## src/rtl/ddr3_sample_writer.sv

```systemverilog
// ddr3_sample_writer: packs 16-bit audio samples into 256-bit words and
// writes each word to a circular DDR3 region through the MIG 7-series
// application interface. Everything runs on ui_clk.
module ddr3_sample_writer #(
    parameter int ADDR_W           = 29,
    parameter int SAMPLE_W         = 16,
    parameter int WORD_W           = 256,
    parameter int SAMPLES_PER_WORD = 16,
    parameter int BASE_ADDR        = 0,
    parameter int REGION_WORDS     = 1024,
    parameter int ADDR_STEP        = 8
) (
    input  logic                ui_clk,
    input  logic                sys_rst,
    input  logic                init_calib_complete,
    input  logic [SAMPLE_W-1:0] s_data,
    input  logic                s_valid,
    output logic                s_ready,
    input  logic                flush,
    output logic [ADDR_W-1:0]   app_addr,
    output logic [2:0]          app_cmd,
    output logic                app_en,
    input  logic                app_rdy,
    output logic [WORD_W-1:0]   app_wdf_data,
    output logic                app_wdf_wren,
    output logic                app_wdf_end,
    output logic [WORD_W/8-1:0] app_wdf_mask,
    input  logic                app_wdf_rdy,
    output logic                idle,
    output logic                wrap,
    output logic [31:0]         words_written
);

    localparam int CNT_W = $clog2(SAMPLES_PER_WORD + 1);
    localparam logic [CNT_W-1:0]  FULL      = CNT_W'(SAMPLES_PER_WORD);
    localparam logic [ADDR_W-1:0] BASE      = ADDR_W'(BASE_ADDR);
    localparam logic [ADDR_W-1:0] STEP      = ADDR_W'(ADDR_STEP);
    localparam logic [ADDR_W-1:0] LAST_ADDR = ADDR_W'(BASE_ADDR + (REGION_WORDS - 1) * ADDR_STEP);

    typedef enum logic {
        WAIT_CAL = 1'b0,
        RUN      = 1'b1
    } state_t;

    state_t state, state_nxt;

    logic                cal_seen;
    logic [CNT_W-1:0]    pack_cnt;
    logic [WORD_W-1:0]   pack_buf;
    logic                pending_flush;
    logic                out_valid;
    logic [WORD_W-1:0]   out_data;
    logic [ADDR_W-1:0]   out_addr;
    logic                cmd_done;
    logic                data_done;
    logic [ADDR_W-1:0]   next_addr;

    logic                accept;
    logic                xfer;
    logic                cmd_ok;
    logic                data_ok;
    logic                wr_done;

    // Once calibration has been observed the block stays in RUN until reset.
    assign cal_seen = (state == RUN);

    // State register for the calibration gate.
    always_ff @(posedge ui_clk) begin
        if (!sys_rst) state <= WAIT_CAL;
        else          state <= state_nxt;
    end

    // Next-state logic: leave WAIT_CAL on the first calibrated cycle, ignore later drops.
    always_comb begin
        state_nxt = state;
        if (state == WAIT_CAL && init_calib_complete) state_nxt = RUN;
    end

    // FSM outputs: sample handshake and emptiness flag (idle reads 1 while
    // waiting for calibration because the datapath holds nothing).
    always_comb begin
        s_ready = 1'b0;
        if (state == RUN) s_ready = (pack_cnt < FULL) && !pending_flush;
        idle = (pack_cnt == '0) && !out_valid && !pending_flush;
    end

    assign accept = s_valid && s_ready;
    // A full or flushed pack moves to the issue register only when that register is free.
    assign xfer   = cal_seen && ((pack_cnt == FULL) || pending_flush) && !out_valid;

    // Completion counts handshakes that land in the current cycle.
    assign cmd_ok  = cmd_done  || (app_en && app_rdy);
    assign data_ok = data_done || (app_wdf_wren && app_wdf_rdy);
    assign wr_done = out_valid && cmd_ok && data_ok;

    // ---- stage 0: sample packing ----
    // Pack accepted samples lane by lane; a flush marks the partial word for transfer.
    always_ff @(posedge ui_clk) begin
        if (!sys_rst) begin
            pack_cnt      <= '0;
            pack_buf      <= '0;
            pending_flush <= 1'b0;
        end else if (xfer) begin
            pack_cnt      <= '0;
            pack_buf      <= '0;
            pending_flush <= 1'b0;
        end else begin
            if (accept) begin
                for (int i = 0; i < SAMPLES_PER_WORD; i++) begin
                    if (pack_cnt == CNT_W'(i)) pack_buf[i*SAMPLE_W +: SAMPLE_W] <= s_data;
                end
                pack_cnt <= pack_cnt + CNT_W'(1);
            end
            // A sample taken alongside the flush joins the word before it is emitted.
            if (flush && ((pack_cnt != '0) || accept)) pending_flush <= 1'b1;
        end
    end

    // ---- stage 1: MIG write issue ----
    // Latch the word with its address at transfer, then track the two MIG handshakes.
    always_ff @(posedge ui_clk) begin
        if (!sys_rst) begin
            out_valid     <= 1'b0;
            out_data      <= '0;
            out_addr      <= BASE;
            cmd_done      <= 1'b0;
            data_done     <= 1'b0;
            next_addr     <= BASE;
            words_written <= '0;
            wrap          <= 1'b0;
        end else begin
            wrap <= 1'b0;
            if (xfer) begin
                out_valid <= 1'b1;
                out_data  <= pack_buf;
                out_addr  <= next_addr;
                // Address advances here so out_addr always names the word in flight.
                if (next_addr == LAST_ADDR) begin
                    next_addr <= BASE;
                    wrap      <= 1'b1;
                end else begin
                    next_addr <= next_addr + STEP;
                end
            end else if (out_valid) begin
                if (wr_done) begin
                    out_valid     <= 1'b0;
                    cmd_done      <= 1'b0;
                    data_done     <= 1'b0;
                    words_written <= words_written + 32'd1;
                end else begin
                    if (app_en && app_rdy)             cmd_done  <= 1'b1;
                    if (app_wdf_wren && app_wdf_rdy)   data_done <= 1'b1;
                end
            end
        end
    end

    assign app_en       = out_valid && !cmd_done;
    assign app_wdf_wren = out_valid && !data_done;
    assign app_wdf_end  = app_wdf_wren;
    assign app_addr     = out_addr;
    assign app_wdf_data = out_data;
    assign app_cmd      = 3'b000;
    assign app_wdf_mask = '0;

endmodule
```

## config.mk

```make
export PLATFORM = asap7
export DESIGN_NAME = ddr3_sample_writer
export DESIGN_NICKNAME = d
export VERILOG_FILES = /design/src/rtl/ddr3_sample_writer.sv
export SDC_FILE = /design/constraint.sdc
export NUM_CORES = 1
export LEC_CHECK = 0
export BUFFER_PORTS_ARGS = -buffer_cell BUFx2_ASAP7_75t_R
export CORE_MARGIN = 1
export CORE_UTILIZATION = 55
export CORNER = TC
export CTS_BUF_LIST = BUFx4_ASAP7_75t_R BUFx8_ASAP7_75t_R
export DETAILED_ROUTE_END_ITERATION = 12
export GPL_TIMING_DRIVEN = 0
export PLACE_DENSITY = 0.78
export SETUP_SLACK_MARGIN = 20.0
export SLEW_MARGIN = 10
export SYNTH_ARGS = -nofsm -noshare
export SYNTH_HDL_FRONTEND = slang
export SYNTH_SLANG_ARGS = --single-unit
export TNS_END_PERCENT = 5
```

## constraint.sdc

```tcl
# times in ps, capacitances in fF
create_clock -name ui_clk -period 680 [get_ports ui_clk]
set_input_delay 102 -clock ui_clk [delete_from_list [all_inputs] [get_ports ui_clk]]
set_output_delay 102 -clock ui_clk [all_outputs]
set_load 1 [all_outputs]
```

## asap7_excerpts/config.mk

```make
# Excerpt of asap7/config.mk
# A value set with ?= is a default, which the design's own settings replace.
export DONT_USE_CELLS          = *x1p*_ASAP7* *xp*_ASAP7*
export DONT_USE_CELLS          += SDF* ICG*
export IO_PLACER_H             ?= M4
export IO_PLACER_V             ?= M5
export MIN_ROUTING_LAYER       ?= M2
export MIN_CLK_ROUTING_LAYER   ?= M4
export MAX_ROUTING_LAYER       ?= M7
```

## asap7_excerpts/tech.lef

```lef
# Excerpt of asap7/lef/asap7_tech_1x_201209.lef
LAYER M1
  TYPE ROUTING ;
  DIRECTION VERTICAL ;
  PITCH 0.036 ;
  WIDTH 0.018 ;
END M1
LAYER M2
  TYPE ROUTING ;
  DIRECTION HORIZONTAL ;
  WIDTH 0.018 ;
  PITCH 0.045 0.036 ;
END M2
LAYER M3
  TYPE ROUTING ;
  DIRECTION VERTICAL ;
  PITCH 0.036 ;
  WIDTH 0.018 ;
END M3
LAYER M4
  TYPE ROUTING ;
  DIRECTION HORIZONTAL ;
  PITCH 0.048 ;
  WIDTH 0.024 ;
END M4
LAYER M5
  TYPE ROUTING ;
  DIRECTION VERTICAL ;
  PITCH 0.048 ;
  WIDTH 0.024 ;
END M5
LAYER M6
  TYPE ROUTING ;
  DIRECTION HORIZONTAL ;
  PITCH 0.064 ;
  WIDTH 0.032 ;
END M6
LAYER M7
  TYPE ROUTING ;
  DIRECTION VERTICAL ;
  PITCH 0.064 ;
  WIDTH 0.032 ;
  TYPE ROUTING ;
  DIRECTION VERTICAL ;
END M7
# Excerpt of asap7/lef/asap7sc7p5t_28_R_1x_220121a.lef
SITE asap7sc7p5t
  CLASS CORE ;
  SIZE 0.054 BY 0.270 ;
END asap7sc7p5t
```

## asap7_excerpts/setRC.tcl

```tcl
# Excerpt of asap7/setRC.tcl
# Resistance in kohm and capacitance in fF, per um of wire. Final timing uses extracted values instead.
set_layer_rc -layer M2 -resistance 4.62311E-02 -capacitance 1.84542E-01
set_layer_rc -layer M3 -resistance 3.63251E-02 -capacitance 1.53955E-01
set_layer_rc -layer M4 -resistance 2.03083E-02 -capacitance 1.89434E-01
set_layer_rc -layer M5 -resistance 1.93005E-02 -capacitance 1.71593E-01
set_layer_rc -layer M6 -resistance 1.18619E-02 -capacitance 1.76146E-01
set_layer_rc -layer M7 -resistance 1.25311E-02 -capacitance 1.47030E-01
set_wire_rc -signal -resistance 3.23151E-02 -capacitance 1.73323E-01
set_wire_rc -clock -resistance 5.13971E-02 -capacitance 1.44549E-01
```

## asap7_excerpts/cells.lib

```liberty
/* Parts of the Liberty data used for synthesis and timing (excerpt, values as in the source). It
   holds, for a selection of cell families, the type with the most total area after synthesis of run
   1. It also covers part of the worst setup path after synthesis of run 1. Some of that path's arcs
   have their delay table, with only the index points near the path's slews and loads. Of an arc's
   conditions, only those that set its delay on the path are kept. The other tables are samples, cut
   to their first index points. All files have the units and conditions of the first. Other cells,
   attributes and tables are omitted. */
/* asap7/lib/NLDM/asap7sc7p5t_INVBUF_RVT_TT_nldm_220122.lib.gz */
library (asap7sc7p5t_INVBUF_RVT_TT_nldm_211120) {
  delay_model : table_lookup;
  capacitive_load_unit (1,ff);
  leakage_power_unit : "1pW";
  time_unit : "1ps";
  voltage_unit : "1V";
  nom_temperature : 25;
  nom_voltage : 0.7;
  operating_conditions (PVT_0P7V_25C) {
    process : 1;
    temperature : 25;
    voltage : 0.7;
  }
  lu_table_template (delay_template_7x7_x1) {
    variable_1 : input_net_transition;
    variable_2 : total_output_net_capacitance;
  }
  cell (INVx1_ASAP7_75t_R) {
    area : 0.04374;
    pin (Y) {
      direction : output;
      function : "!A";
      timing () {
        related_pin : "A";
        timing_sense : negative_unate;
        timing_type : combinational;
        cell_fall (delay_template_7x7_x1) {
          index_1 ("5, 10, 20");
          index_2 ("0.72, 1.44, 2.88");
          values ( \
            "6.00518, 8.39622, 13.0781", \
            "7.71302, 10.1596, 14.8368", \
            "10.1061, 13.3743, 18.4017" \
          );
        }
      }
    }
    pin (A) {
      direction : input;
      capacitance : 0.619928;
    }
  }
}
/* asap7/lib/NLDM/asap7sc7p5t_OA_RVT_TT_nldm_211120.lib.gz */
library (asap7sc7p5t_OA_RVT_TT_nldm_211120) {
  lu_table_template (delay_template_7x7_x1) {
    variable_1 : input_net_transition;
    variable_2 : total_output_net_capacitance;
  }
  power_lut_template (power_template_7x7_x1) {
    variable_1 : input_transition_time;
    variable_2 : total_output_net_capacitance;
  }
  cell (OA211x2_ASAP7_75t_R) {
    area : 0.11664;
    leakage_power () {
      value : 158.446;
    }
    pin (Y) {
      direction : output;
      function : "(A1 * B * C) + (A2 * B * C)";
      timing () {
        related_pin : "B";
        timing_sense : positive_unate;
        timing_type : combinational;
        when : "(A1 * !A2 * C)";
        cell_rise (delay_template_7x7_x1) {
          index_1 ("5, 10, 20");
          index_2 ("1.44, 2.88, 5.76");
          values ( \
            "26.8818, 31.0281, 37.9467", \
            "28.1596, 32.3016, 39.224", \
            "30.5514, 34.6914, 41.607" \
          );
        }
      }
      internal_power () {
        related_pin : "C";
        when : "(!A1 * A2 * B)";
        rise_power (power_template_7x7_x1) {
          index_1 ("5, 10");
          index_2 ("1.44, 2.88");
          values ( \
            "0.182451, 0.188444", \
            "0.18054, 0.186668" \
          );
        }
      }
    }
    pin (A1) {
      direction : input;
      capacitance : 0.488092;
    }
    pin (A2) {
      direction : input;
      capacitance : 0.516908;
    }
    pin (B) {
      direction : input;
      capacitance : 0.393812;
    }
    pin (C) {
      direction : input;
      capacitance : 0.404454;
    }
  }
}
/* asap7/lib/NLDM/asap7sc7p5t_SEQ_RVT_TT_nldm_220123.lib */
library (asap7sc7p5t_SEQ_RVT_TT_nldm_220123) {
  power_lut_template (passive_power_template_7x1) {
    variable_1 : input_transition_time;
  }
  cell (DFFHQNx1_ASAP7_75t_R) {
    area : 0.2916;
    leakage_power () {
      value : 229.737;
    }
    pin (QN) {
      direction : output;
      function : "IQN";
    }
    pin (CLK) {
      direction : input;
      capacitance : 0.474736;
      internal_power () {
        when : "(!D * !QN)";
        fall_power (passive_power_template_7x1) {
          index_1 ("5, 10, 20");
          values ( \
            "0.573837, 0.570405, 0.564506" \
          );
        }
      }
    }
    pin (D) {
      direction : input;
      capacitance : 0.558822;
    }
    ff (IQN,IQNN) {
      clocked_on : "CLK";
      next_state : "!D";
    }
  }
}
/* asap7/lib/NLDM/asap7sc7p5t_SIMPLE_RVT_TT_nldm_211120.lib.gz */
library (asap7sc7p5t_SIMPLE_RVT_TT_nldm_211120) {
  lu_table_template (delay_template_7x7_x1) {
    variable_1 : input_net_transition;
    variable_2 : total_output_net_capacitance;
  }
  cell (NAND2x1_ASAP7_75t_R) {
    area : 0.08748;
    leakage_power () {
      value : 91.2355;
    }
    pin (Y) {
      direction : output;
      function : "(!A) + (!B)";
      timing () {
        related_pin : "B";
        timing_sense : negative_unate;
        timing_type : combinational;
        cell_rise (delay_template_7x7_x1) {
          index_1 ("10, 20");
          index_2 ("0.72, 1.44, 2.88");
          values ( \
            "10.162, 13.1686, 19.0423", \
            "13.3084, 16.7799, 22.6515" \
          );
        }
      }
    }
    pin (A) {
      direction : input;
      capacitance : 0.990183;
    }
    pin (B) {
      direction : input;
      capacitance : 0.990331;
    }
  }
  cell (OR4x2_ASAP7_75t_R) {
    area : 0.11664;
    pin (Y) {
      direction : output;
      function : "(A) + (B) + (C) + (D)";
      timing () {
        related_pin : "C";
        timing_sense : positive_unate;
        timing_type : combinational;
        cell_fall (delay_template_7x7_x1) {
          index_1 ("5, 10, 20, 40");
          index_2 ("1.44, 2.88, 5.76");
          values ( \
            "44.7413, 49.4494, 56.8779", \
            "45.8461, 50.5605, 57.9563", \
            "47.8469, 52.5477, 59.9689", \
            "51.6938, 56.399, 63.8025" \
          );
        }
      }
    }
    pin (A) {
      direction : input;
      capacitance : 0.594252;
    }
    pin (B) {
      direction : input;
      capacitance : 0.551577;
    }
    pin (C) {
      direction : input;
      capacitance : 0.548324;
    }
    pin (D) {
      direction : input;
      capacitance : 0.565738;
    }
  }
}
```

Yosys cells after proc, flatten, opt, wreduce, memory -nomap -nowiden. Index checks and enable logic that the tools add are counted.

Reductions and logical operators: 47. Bitwise operators: 3. Muxes and demuxes: 10. $add $sub $neg: 3. $lt $le $gt $ge: 1. Equality and inequality tests: 17.

Operator list (count): $eq A5 B4 Y1 const B (8); $reduce_and A2 Y1 (17); $add A32 B1 Y32 const B (1); $add A29 B4 Y29 const B (1); $eq A29 B13 Y1 const B (1); $mux W29 (1); $eq A5 B3 Y1 const B (4); $logic_and A1 B1 Y1 (14); $eq A5 B2 Y1 const B (2); $mux W1 (9); $reduce_and A3 Y1 (3); $add A5 B1 Y5 const B (1); $eq A5 B1 Y1 const B (1); $eq A5 B5 Y1 const B (1); $logic_not A5 Y1 (1); $lt A5 B5 Y1 const B (1); $reduce_bool A5 Y1 (1); $logic_not A1 Y1 (4); $logic_or A1 B1 Y1 (4); $reduce_bool A2 Y1 (2); $not A1 Y1 (3); $reduce_or A2 Y1 (1).

Flip-flop bits (word level): 613. Output and inout port bits: 358.

Depth between registers and ports, before layout. Gate-level depths: netlist of run 1.

Word-level depth: 9. Mapped depth: 9. Gate-level depth less buffers: 5.

Worst setup path before layout of run 1. No wires, ideal clock.

Kind: input-to-reg. From: input port s_valid. To: register pack_buf[145]. Data required time: 659.9 ps. Slack: 355.4 ps. Arrival time: 304.4 ps. Stages: 8. Buffers on the path: 3. Library setup time: 20.1 ps. Cells stage by stage: INVx1 OR3x1 BUFx6f BUFx6f OR4x2 BUFx6f NAND2x1 OA211x2.

Cells in the longest elaborated chain, start to end: 2.

RTL lines: start, declared (RTL line 17) `input logic s_valid,`; $logic_and A1 B1 Y1 (RTL line 87) `assign accept = s_valid && s_ready;`; $reduce_and A2 Y1 (no line); end signal, assigned by index (RTL line 110) `if (pack_cnt == CNT_W'(i)) pack_buf[i*SAMPLE_W +: SAMPLE_W] <= s_data;`; end, declared (RTL line 49) `logic [WORD_W-1:0] pack_buf;`.

No other way between the ends. A chain may end at the register's enable or synchronous reset.

Worst setup path in the final report of run 1.
From: register pack_cnt[3]. To: output port idle.

Cells in the longest elaborated chain, start to end: 3.

RTL lines: start, declared (RTL line 48) `logic [CNT_W-1:0] pack_cnt;`; start signal, assigned (RTL line 112) `pack_cnt <= pack_cnt + CNT_W'(1);`; $logic_not A5 Y1 (RTL line 84) `idle = (pack_cnt == '0) && !out_valid && !pending_flush;`; $logic_and A1 B1 Y1 (2 in a row) (RTL line 84); end, declared (RTL line 29) `output logic idle,`.

No other way between the ends.

Use of the excerpt's cells after synthesis of run 1.
Instances and area: DFFHQNx1 (count 607, total area 177.001 µm²); OA211x2 (count 547, total area 63.802 µm²); NAND2x1 (count 547, total area 47.852 µm²); INVx1 (count 342, total area 14.959 µm²); OR4x2 (count 2, total area 0.233 µm²); other types (27) (count 519, total area 48.027 µm²); total (count 2564, total area 351.874 µm²).

Worst setup path after synthesis of run 1, arc by arc. No wires, ideal clock.

Kind: input-to-reg. Arrival at the input port: 102.0 ps.

Arcs: INVx1 (timing arc A to Y, edges rise to fall, input slew 0.0 ps, fanout 2, load 1.02 fF, arc delay 5.3 ps); OR3x1 (timing arc B to Y, edges fall to fall, input slew 7.9 ps, fanout 1, load 1.20 fF, arc delay 30.5 ps); BUFx6f (timing arc A to Y, edges fall to fall, input slew 15.7 ps, fanout 10, load 6.09 fF, arc delay 22.2 ps); BUFx6f (timing arc A to Y, edges fall to fall, input slew 11.7 ps, fanout 10, load 6.63 fF, arc delay 21.1 ps); OR4x2 (timing arc C to Y, edges fall to fall, input slew 12.2 ps, fanout 5, load 5.02 fF, arc delay 56.5 ps); BUFx6f (timing arc A to Y, edges fall to fall, input slew 30.0 ps, fanout 10, load 9.90 fF, arc delay 29.3 ps); NAND2x1 (timing arc B to Y, edges fall to rise, input slew 16.4 ps, fanout 1, load 0.39 fF, arc delay 10.7 ps); OA211x2 (timing arc B to Y, edges rise to rise, input slew 15.4 ps, fanout 1, load 0.56 fF, arc delay 26.9 ps).

Arrival time: 304.4 ps. Data required time: 659.9 ps. Slack: 355.4 ps.

==> results of run 1 <==
==> per-layer routing <==
| layer | global-route usage | up-vias |
|---|---|---|
| M5 | 0.02938 | 3 |
| M4 | 0.04407 | 341 |
| M3 | 0.2599 | 1793 |
| M6 | 0 | 0 |
| M7 | 0 | - |
| M2 | 0.3120 | 13377 |
| M1 | - | 9402 |
==> metrics by stage <==
stage / area (µm²) / setup WS, ps
2_1_floorplan: 353.5 / 355.4
5_1_grt: 404.4 / 288.8
4_1_cts: 404.4 / 294.6
3_5_place_dp: 385.2 / 314.7
3_3_place_gp: 385.2 / 315.7
6_report: 404.4 / 300.9
==> sequential cells by signal, summed over array words and instances (netlist names) <==
| name | count |
|---|---|
| app_addr | 26 |
| app_wdf_data | 256 |
| cal_seen | 1 |
| cmd_done | 1 |
| data_done | 1 |
| next_addr | 26 |
| out_valid | 1 |
| pack_buf | 256 |
| pack_cnt | 5 |
| pending_flush | 1 |
| words_written | 32 |
| wrap | 1 |
==> critical path: cells and delay by family, from the launching register on <==
| family | cells | cell delay [ps] |
|---|---|---|
| buffers and inverters | 1 | 22 |
| flip-flops | 1 | 68 |
| AND/OR/NAND/NOR | 3 | 98 |
==> worst max-delay path by stage <==
stage	from	endpoint	slack, ps
after floorplan	s_valid	pack_buf[145]$_SDFFE_PP0P_	355
after global placement	s_valid	pack_buf[149]$_SDFFE_PP0P_	316
after detailed placement	s_valid	pack_buf[146]$_SDFFE_PP0P_	315
after CTS	pack_cnt[3]$_SDFFE_PP0P_	idle	295
after global routing	pack_cnt[3]$_SDFFE_PP0P_	idle	289
final	pack_cnt[3]$_SDFFE_PP0P_	idle	301
==> cells by family (layout without fill, tap and decap cells) <==
logic type             Yosys count  after routing  share of synthesized area
AND/OR/NAND/NOR                734            734                     0.1875
AO/OA/AOI/OAI                  614            614                     0.2030
flip-flops                     607            607                     0.5030
buffers and inverters          598           1064                     0.1018
XOR/XNOR                        10             10                   0.004558
other                            1             38                  0.0001243
==> Yosys cell counts <==
cell	count
INVx1	342
BUFx4f	22
AND5x1	3
BUFx2	193
NAND2x2	2
OA211x2	547
NAND3x1	2
BUFx6f	11
OR5x1	13
AO221x2	1
NAND2x1	547
AO21x1	16
BUFx3	30
OR4x2	2
NOR2x1	17
OAI21x1	19
AOI221x1	2
AOI211x1	1
AOI21x1	19
XNOR2x2	7
AND2x2	15
AND4x1	7
TIELOx1	1
DFFHQNx1	607
OA21x2	8
AND3x1	31
XOR2x2	3
OR3x1	41
OR4x1	40
AO31x2	1
NOR3x1	4
OR2x2	10
==> final cells by class <==
class	instances	area [µm²]	area share
sequential	607	177.0	0.4377
clock inverter	7	0.4520	0.001118
tap	233	6.794	0.01680
timing repair buffer	342	24.93	0.06165
tie	38	1.662	0.004110
clock buffer	117	18.72	0.04629
inverter	342	14.96	0.03699
multi-input combinational	1358	139.0	0.3437
buffer	256	20.86	0.05159
==> report_power, final <==
part	switching (mW)	internal [mW]
Combinational	0.0947	0.0694
Sequential	0.00937	1.10
Clock	0.368	0.525
==> flow_summary.json, run 1 <==
{
  "status": "finished, final reports clean",
  "hold_buffers": 0,
  "syn-instance-count": 2564,
  "final_layout_size_suffix_gt1_frac": 0.4297,
  "synth_area_leaders": "DFFHQNx1 (50%), OA211x2 (18%), NAND2x1 (14%)",
  "gp_congestion": 0.5850,
  "fin_worst_skew_ps": 6.659,
  "grt_overflow": 0,
  "required_ps": 578,
  "hold_path_startpoint": "init_calib_complete",
  "seq_area_frac_synth": 0.5030,
  "numPortBuffers": 342,
  "final_cells": 3300,
  "maxSlewViolCount": 0,
  "clk_latency_ps": 90,
  "drc": 0,
  "dp_cells": 3176,
  "wl_m3_um": 3896,
  "yosys_warnings": 1,
  "num_antenna_cells": 0,
  "ant_nets": 0,
  "tns_ps": 0,
  "r2r_end": "pack_buf[223]$_SDFFE_PP0P_",
  "reg2reg_depth": 7,
  "max_freq_mhz": 2638,
  "core_um2": 633.2,
  "powerDensity_nw_per_um2": 5371,
  "drt-m2-wl_um": 3105,
  "dr.max_layer_used": "M6",
  "cp_max_fo": 5,
  "rows": 93,
  "path_cells": "AND4x1 -> AND2x2 -> AND3x1 -> BUFx2",
  "final_common_cell": "DFFHQNx1",
  "utilization": 0.6386,
  "fp.dieH_um": 27.29,
  "min_to": "cal_seen$_SDFFE_PN0P_",
  "die_area_um2": 744.9,
  "viasPerCell": 7.550,
  "htreeDepth": 3,
  "fillers": 3227,
  "cap_violations": 0,
  "grt_pass1_wl_um": 12440,
  "start_util": 0.5557,
  "finalCritPeriodShare": 0.5574,
  "vias": 24916,
  "wire_per_inst_um": 2.541,
  "cts_made_buffers": 72,
  "cts_setup_buffers": 0,
  "setup_viol": 0,
  "holdPathStages": 2,
  "min_period_ps": 379.1,
  "cp-start-kind": "flip-flop",
  "rsz0062_at_grt": "no",
  "rrSetupSlack_ps": 332,
  "root_buffer": "BUFx8",
  "synth.distinct_cells": 32,
  "hold_ws_ps": 40.13,
  "post-dp-hpwl_um": 6060,
  "cts_resized": 0,
  "grt_pass1_vias": 22530,
  "m4_length_um": 1098,
  "final_cell_mix": "DFFHQNx1 (607), NAND2x1 (547), OA211x2 (547)",
  "max_stage_delay_ps": 68,
  "ys_seq_elements": 607,
  "cp-end-kind": "output port",
  "drt_wl_total_um": 8385,
  "grt_max_degree": 12,
  "final_nets": 3040,
  "total_power_mw": 2.172,
  "crit_slowest_cell": "DFFHQNx1",
  "drt_iter0_drc": 599,
  "maxSlewHeadroom": 0.7636,
  "cts.clk_slew.worst_paths_ps": 15,
  "crit_arrival_ps": 277,
  "cts_tree": "built",
  "netlist.top_cell.by_area": "DFFHQNx1",
  "drt-pass1-iter-count": 6,
  "p_leak_nw": 418.4,
  "r2r-start": "pending_flush$_SDFFE_PP0P_",
  "hold_path.class": "in -> reg",
  "die_width_um": 27.29,
  "yosysTopAreaCellShare": 0.5030,
  "worst_pin_slew_ps": 75.66,
  "groute.usage.overall": 0.1317,
  "cts_sinks": 607,
  "io-pin-count": 381,
  "synth_area_per_cell_um2": 0.1372,
  "path_class": "reg -> out",
  "synth_area_um2": 351.9,
  "area_delta_synth_final_pct": 14.92,
  "peakVddDrop_v": 0.002019,
  "clockBufferDepth": 3,
  "hold_viol": 0
}
Note: power is estimated with default switching activity, not from simulation.
==> run 2: changes to the inputs <==
CORE_UTILIZATION = 54   (was 55)
PLACE_DENSITY = 0.8   (was 0.78)
clock period = 315 ps   (was 680 ps; I/O delays follow)
==> flow_summary.json, run 2 (synthesized netlist as in run 1, its figures left out) <==
{
  "status": "finished, violations left",
  "violations": "negative setup slack",
  "core_um2": 646.9,
  "die_width_um": 27.53,
  "hold_ws_ps": 6.239,
  "num_antenna_cells": 0,
  "cp-end-kind": "flip-flop",
  "multi_input_area_um2": 152.2,
  "final_cell_mix": "DFFHQNx1 (607), OA211x2 (547), BUFx2 (478)",
  "pwr-share-comb": 0.087,
  "required_ps": 391,
  "p_switching_mw": 1.033,
  "cts_made_buffers": 71,
  "placed_cell_area_um2": 385.4,
  "start_util": 0.5440,
  "hold_path_startpoint": "s_data[12]",
  "peakVddDrop_v": 0.003973,
  "powerDensity_nw_per_um2": 11000,
  "fin_ws_ps": -5.314,
  "vias": 25353,
  "final_nets": 3068,
  "holdPathStages": 2,
  "max_freq_mhz": 3122,
  "rsz0062_at_grt": "yes",
  "cts.clk_slew.worst_paths_ps": 16,
  "grt_pass1_vias": 22662,
  "clkPwrFrac": 0.404,
  "root_buffer": "BUFx8",
  "reg2reg_depth": 9,
  "io-pin-count": 381,
  "finalCritPeriodShare": 1.017,
  "cts_tree": "built",
  "viasPerCell": 7.623,
  "drt-pass1-iter-count": 4,
  "min_to": "pack_buf[92]$_SDFFE_PP0P_",
  "cp-start-kind": "flip-flop",
  "seq_power_share": 0.509,
  "cts_sinks": 607,
  "rrSetupSlack_ps": -5,
  "die_area_um2": 757.7,
  "r2r_end": "pack_buf[148]$_SDFFE_PP0P_",
  "fp.dieH_um": 27.53,
  "grt_overflow": 0,
  "crit_arrival_ps": 397,
  "drt_iter0_drc": 626,
  "min_period_ps": 320.3,
  "groute.usage.overall": 0.1297,
  "internal-power_mw": 3.699,
  "grt_pass1_wl_um": 12550,
  "rows": 94,
  "total_power_mw": 4.733,
  "hold_viol": 0,
  "fillers": 3042,
  "final_common_cell": "DFFHQNx1",
  "postLayoutCellArea_um2": 430.3,
  "p_leak_nw": 478.1,
  "path_class": "reg -> reg",
  "setup_viol": 15,
  "hold_path.class": "in -> reg",
  "ant_nets": 0,
  "drt_wl_total_um": 8551,
  "grt_max_degree": 12,
  "fin_worst_skew_ps": 6.062,
  "r2r-start": "pack_cnt[4]$_SDFFE_PP0P_",
  "worst_pin_slew_ps": 76.60,
  "regArea_um2": 177.0,
  "post-dp-hpwl_um": 6055,
  "cp_max_fo": 7,
  "clockBufferDepth": 3,
  "dp_slack_ps": -35.20,
  "maxSlewViolCount": 0,
  "swShare": 0.2183,
  "gp_congestion": 0.5888,
  "wire_per_inst_um": 2.571,
  "clk_latency_ps": 91,
  "numPortBuffers": 342,
  "cap_violations": 0,
  "final_layout_size_suffix_gt1_frac": 0.5087,
  "maxSlewHeadroom": 0.7606,
  "area_delta_synth_final_pct": 22.28,
  "drc": 0,
  "htreeDepth": 3
}
run 2: power by group through the flow:
stage | Sequential (mW) | Combinational (mW) | Clock (mW)
2_1_floorplan | 2.48 | 0.235 | 0
3_3_place_gp | 2.48 | 0.348 | 0
3_5_place_dp | 2.48 | 0.352 | 0
4_1_cts | 2.41 | 0.373 | 1.91
5_1_grt | 2.41 | 0.432 | 1.99
6_report | 2.41 | 0.414 | 1.91
run 2: worst max-delay path by stage:
stage | slack, ps | from | to
2_1_floorplan | 10 | pack_cnt[4]$_SDFFE_PP0P_ | pack_buf[145]$_SDFFE_PP0P_
3_3_place_gp | -33 | pending_flush$_SDFFE_PP0P_ | app_wdf_data[108]$_SDFFE_PN0P_
3_5_place_dp | -35 | pending_flush$_SDFFE_PP0P_ | app_wdf_data[112]$_SDFFE_PN0P_
4_1_cts | -4 | pack_cnt[4]$_SDFFE_PP0P_ | pack_buf[148]$_SDFFE_PP0P_
5_1_grt | -12 | pack_cnt[4]$_SDFFE_PP0P_ | pack_buf[148]$_SDFFE_PP0P_
6_report | -5 | pack_cnt[4]$_SDFFE_PP0P_ | pack_buf[148]$_SDFFE_PP0P_
run 2: metal layers:
layer  part of all wire  track usage  up-vias  wire (µm)
M7                    0            0        -          0
M6                    0            0        0          0
M5                0.032      0.03037        0        277
M4                 0.13      0.04084      335       1135
M3                 0.48       0.2594     1901       4102
M2                 0.36       0.3038    13664       3036
M1                    -            -     9453          -
run 2: stage by stage:
stage	instances	setup TNS, ps	util
6_report	3326	-55.43	0.6651
5_1_grt	3326	-355.2	0.6651
3_5_place_dp	3179	-8796	0.5958
2_1_floorplan	2601	0	-
3_3_place_gp	3179	-7854	0.5958
4_1_cts	3318	-42.98	0.6381
run 2: critical path: stages, from the launching register on:
cell      delay [ps]
DFFHQNx1          54
BUFx6f            22
NAND2x2           11
OR3x1             36
BUFx6f            24
BUFx12f           19
OR4x2             63
BUFx6f            32
NAND2x1           11
OA211x2           28
run 2: timing repair:
item / CTS / global route
endpoints found under the hold margin: 14 / 0
cloned: 3 / 1
resized for setup: 181 / 299
pin swaps: 124 / 333
setup endpoints to repair: 551 / 548
setup buffers: 9 / 7
hold buffers: 9 / 0
run 2: cell type report:
type / count / area share
multi-input cells: 1358 / 0.3538
repair buffers: 371 / 0.06401
tie cells: 38 / 0.003863
inverters: 342 / 0.03477
clock inverters: 3 / 0.0005083
clock buffers: 115 / 0.04321
plain buffers: 256 / 0.07248
flip-flops and latches: 607 / 0.4114
well taps: 236 / 0.01599
==> run 3: changes to the inputs <==
==> constraint.sdc (replaced) <==
# times in ps, capacitances in fF
create_clock -name ui_clk -period 315 [get_ports ui_clk]
set_input_delay 94.5 -clock ui_clk [delete_from_list [all_inputs] [get_ports ui_clk]]
set_output_delay 94.5 -clock ui_clk [all_outputs]
set_load 1 [all_outputs]
==> flow_summary.json, run 3 (synthesized netlist as in run 1, its figures left out) <==
{
  "final_nets": 3072,
  "crit_arrival_ps": 258,
  "m4_length_um": 1096,
  "drt-pass1-iter-count": 6,
  "min_period_ps": 352.6,
  "num_antenna_cells": 0,
  "max_freq_mhz": 2836,
  "start_util": 0.5440,
  "gp_congestion": 0.5839,
  "finalCritPeriodShare": 1.119,
  "cp-end-kind": "output port",
  "core_um2": 646.9,
  "ant_nets": 0,
  "peakVddDrop_v": 0.003964,
  "clockBufferDepth": 3,
  "groute.usage.overall": 0.1287,
  "fillers": 3066,
  "fp.dieH_um": 27.53,
  "clk_latency_ps": 91,
  "drt_wl_total_um": 8517,
  "maxSlewViolCount": 0,
  "drt_iter0_drc": 732,
  "drc": 0,
  "root_buffer": "BUFx8",
  "fin_ws_ps": -37.60,
  "cts_made_buffers": 70,
  "final_cells": 3336,
  "cts_tree": "built",
  "dp_slack_ps": -43.59,
  "cp_max_fo": 2,
  "rsz0062_at_grt": "yes",
  "grt_overflow": 0,
  "die_area_um2": 757.7,
  "cp-start-kind": "flip-flop",
  "setup_viol": 35,
  "cap_violations": 0,
  "grt_pass1_vias": 22505,
  "io-pin-count": 381,
  "grt_max_degree": 13,
  "cts_sinks": 607,
  "violations": "negative setup slack",
  "viasPerCell": 7.539,
  "hold_viol": 0,
  "worst_pin_slew_ps": 75.39,
  "hold_path.class": "in -> reg",
  "grt_pass1_wl_um": 12470,
  "post-dp-hpwl_um": 6043,
  "status": "finished, violations left",
  "drt-m2-wl_um": 3050,
  "powerDensity_nw_per_um2": 10970,
  "holdPathStages": 2,
  "final_common_cell": "DFFHQNx1",
  "utilization": 0.6609,
  "maxSlewHeadroom": 0.7644,
  "fin_worst_skew_ps": 8.269,
  "final_layout_size_suffix_gt1_frac": 0.4948,
  "wire_per_inst_um": 2.553,
  "die_width_um": 27.53,
  "rows": 94,
  "p_leak_nw": 476.2,
  "numPortBuffers": 342,
  "area_delta_synth_final_pct": 21.50,
  "dp_cells": 3179,
  "final_cell_mix": "DFFHQNx1 (606), OA211x2 (547), BUFx2 (452)",
  "htreeDepth": 3,
  "wl_m3_um": 4063,
  "required_ps": 221,
  "vias": 25150,
  "cts.clk_slew.worst_paths_ps": 16,
  "reg2reg_depth": 10,
  "hold_ws_ps": 30.10,
  "path_class": "reg -> out"
}
## run 3: cell count changes in the layout (fill, tap and decap cells not counted), moves of 8 or more
cell and change:
BUFx4f +13, NAND2x2 -52, BUFx12f -8, NAND2x1 +52, BUFx2 -26, BUFx6f +8
BUFx8 -8, BUFx3 +18
## run 3: cell type report
class	count	area, µm²	area share
flip-flops and latches	607	177.0	0.4140
multi-input cells	1358	149.3	0.3492
plain buffers	256	30.21	0.07066
repair buffers	376	28.78	0.06732
clock buffers	114	17.90	0.04188
inverters	342	15.13	0.03540
well taps	236	6.882	0.01610
tie cells	38	1.662	0.003888
clock inverters	9	0.6415	0.001501
## run 3: timing repair
item                       CTS  global route
gates resized for setup    168           294
setup endpoints to repair  569           567
setup buffers               17            10
pin swaps                  169           326
hold buffers                 0             0
gates cloned                 2             5
## run 3: routing by layer
metal / up-vias / GRT usage
M7: - / 0
M4: 324 / 0.04348
M3: 1791 / 0.2560
M2: 13562 / 0.2981
M5: 6 / 0.03226
M1: 9467 / -
M6: 0 / 0
## run 3: path summary, 6_finish.rpt
path	to	slack (ps)	startpoint
worst max-delay path	idle	-38	pack_cnt[1]$_SDFFE_PP0P_
worst min-delay path	cal_seen$_SDFFE_PN0P_	30	init_calib_complete
worst max register to register	pack_buf[17]$_SDFFE_PP0P_	-6	pack_cnt[4]$_SDFFE_PP0P_
worst min register to register	words_written[30]$_SDFFE_PN0P_	58	words_written[30]$_SDFFE_PN0P_
## run 3: per-stage QoR
| step | area, µm² | TNS [ps] | power [mW] |
|---|---|---|---|
| after floorplan | 353.7 | 0 | 2.712 |
| after global placement | 385.5 | -13025 | 2.828 |
| after detailed placement | 385.5 | -13660 | 2.832 |
| after CTS | 411.4 | -65.47 | 4.661 |
| after global routing | 427.5 | -390.6 | 4.784 |
| final | 427.5 | -118.4 | 4.692 |
## run 3: power breakdown
group | leakage [nW] | internal (mW) | switching (mW)
clock | 24.5 | 1.08 | 0.794
combinational | 318 | 0.186 | 0.220
sequential | 133 | 2.38 | 0.0221
total | 476 | 3.66 | 1.04
## run 3: worst max-delay path: stages (launching register included)
cell and delay, ps:
DFFHQNx1 58, AND4x2 44, AND2x4 23, AND3x4 26, BUFx6f 16
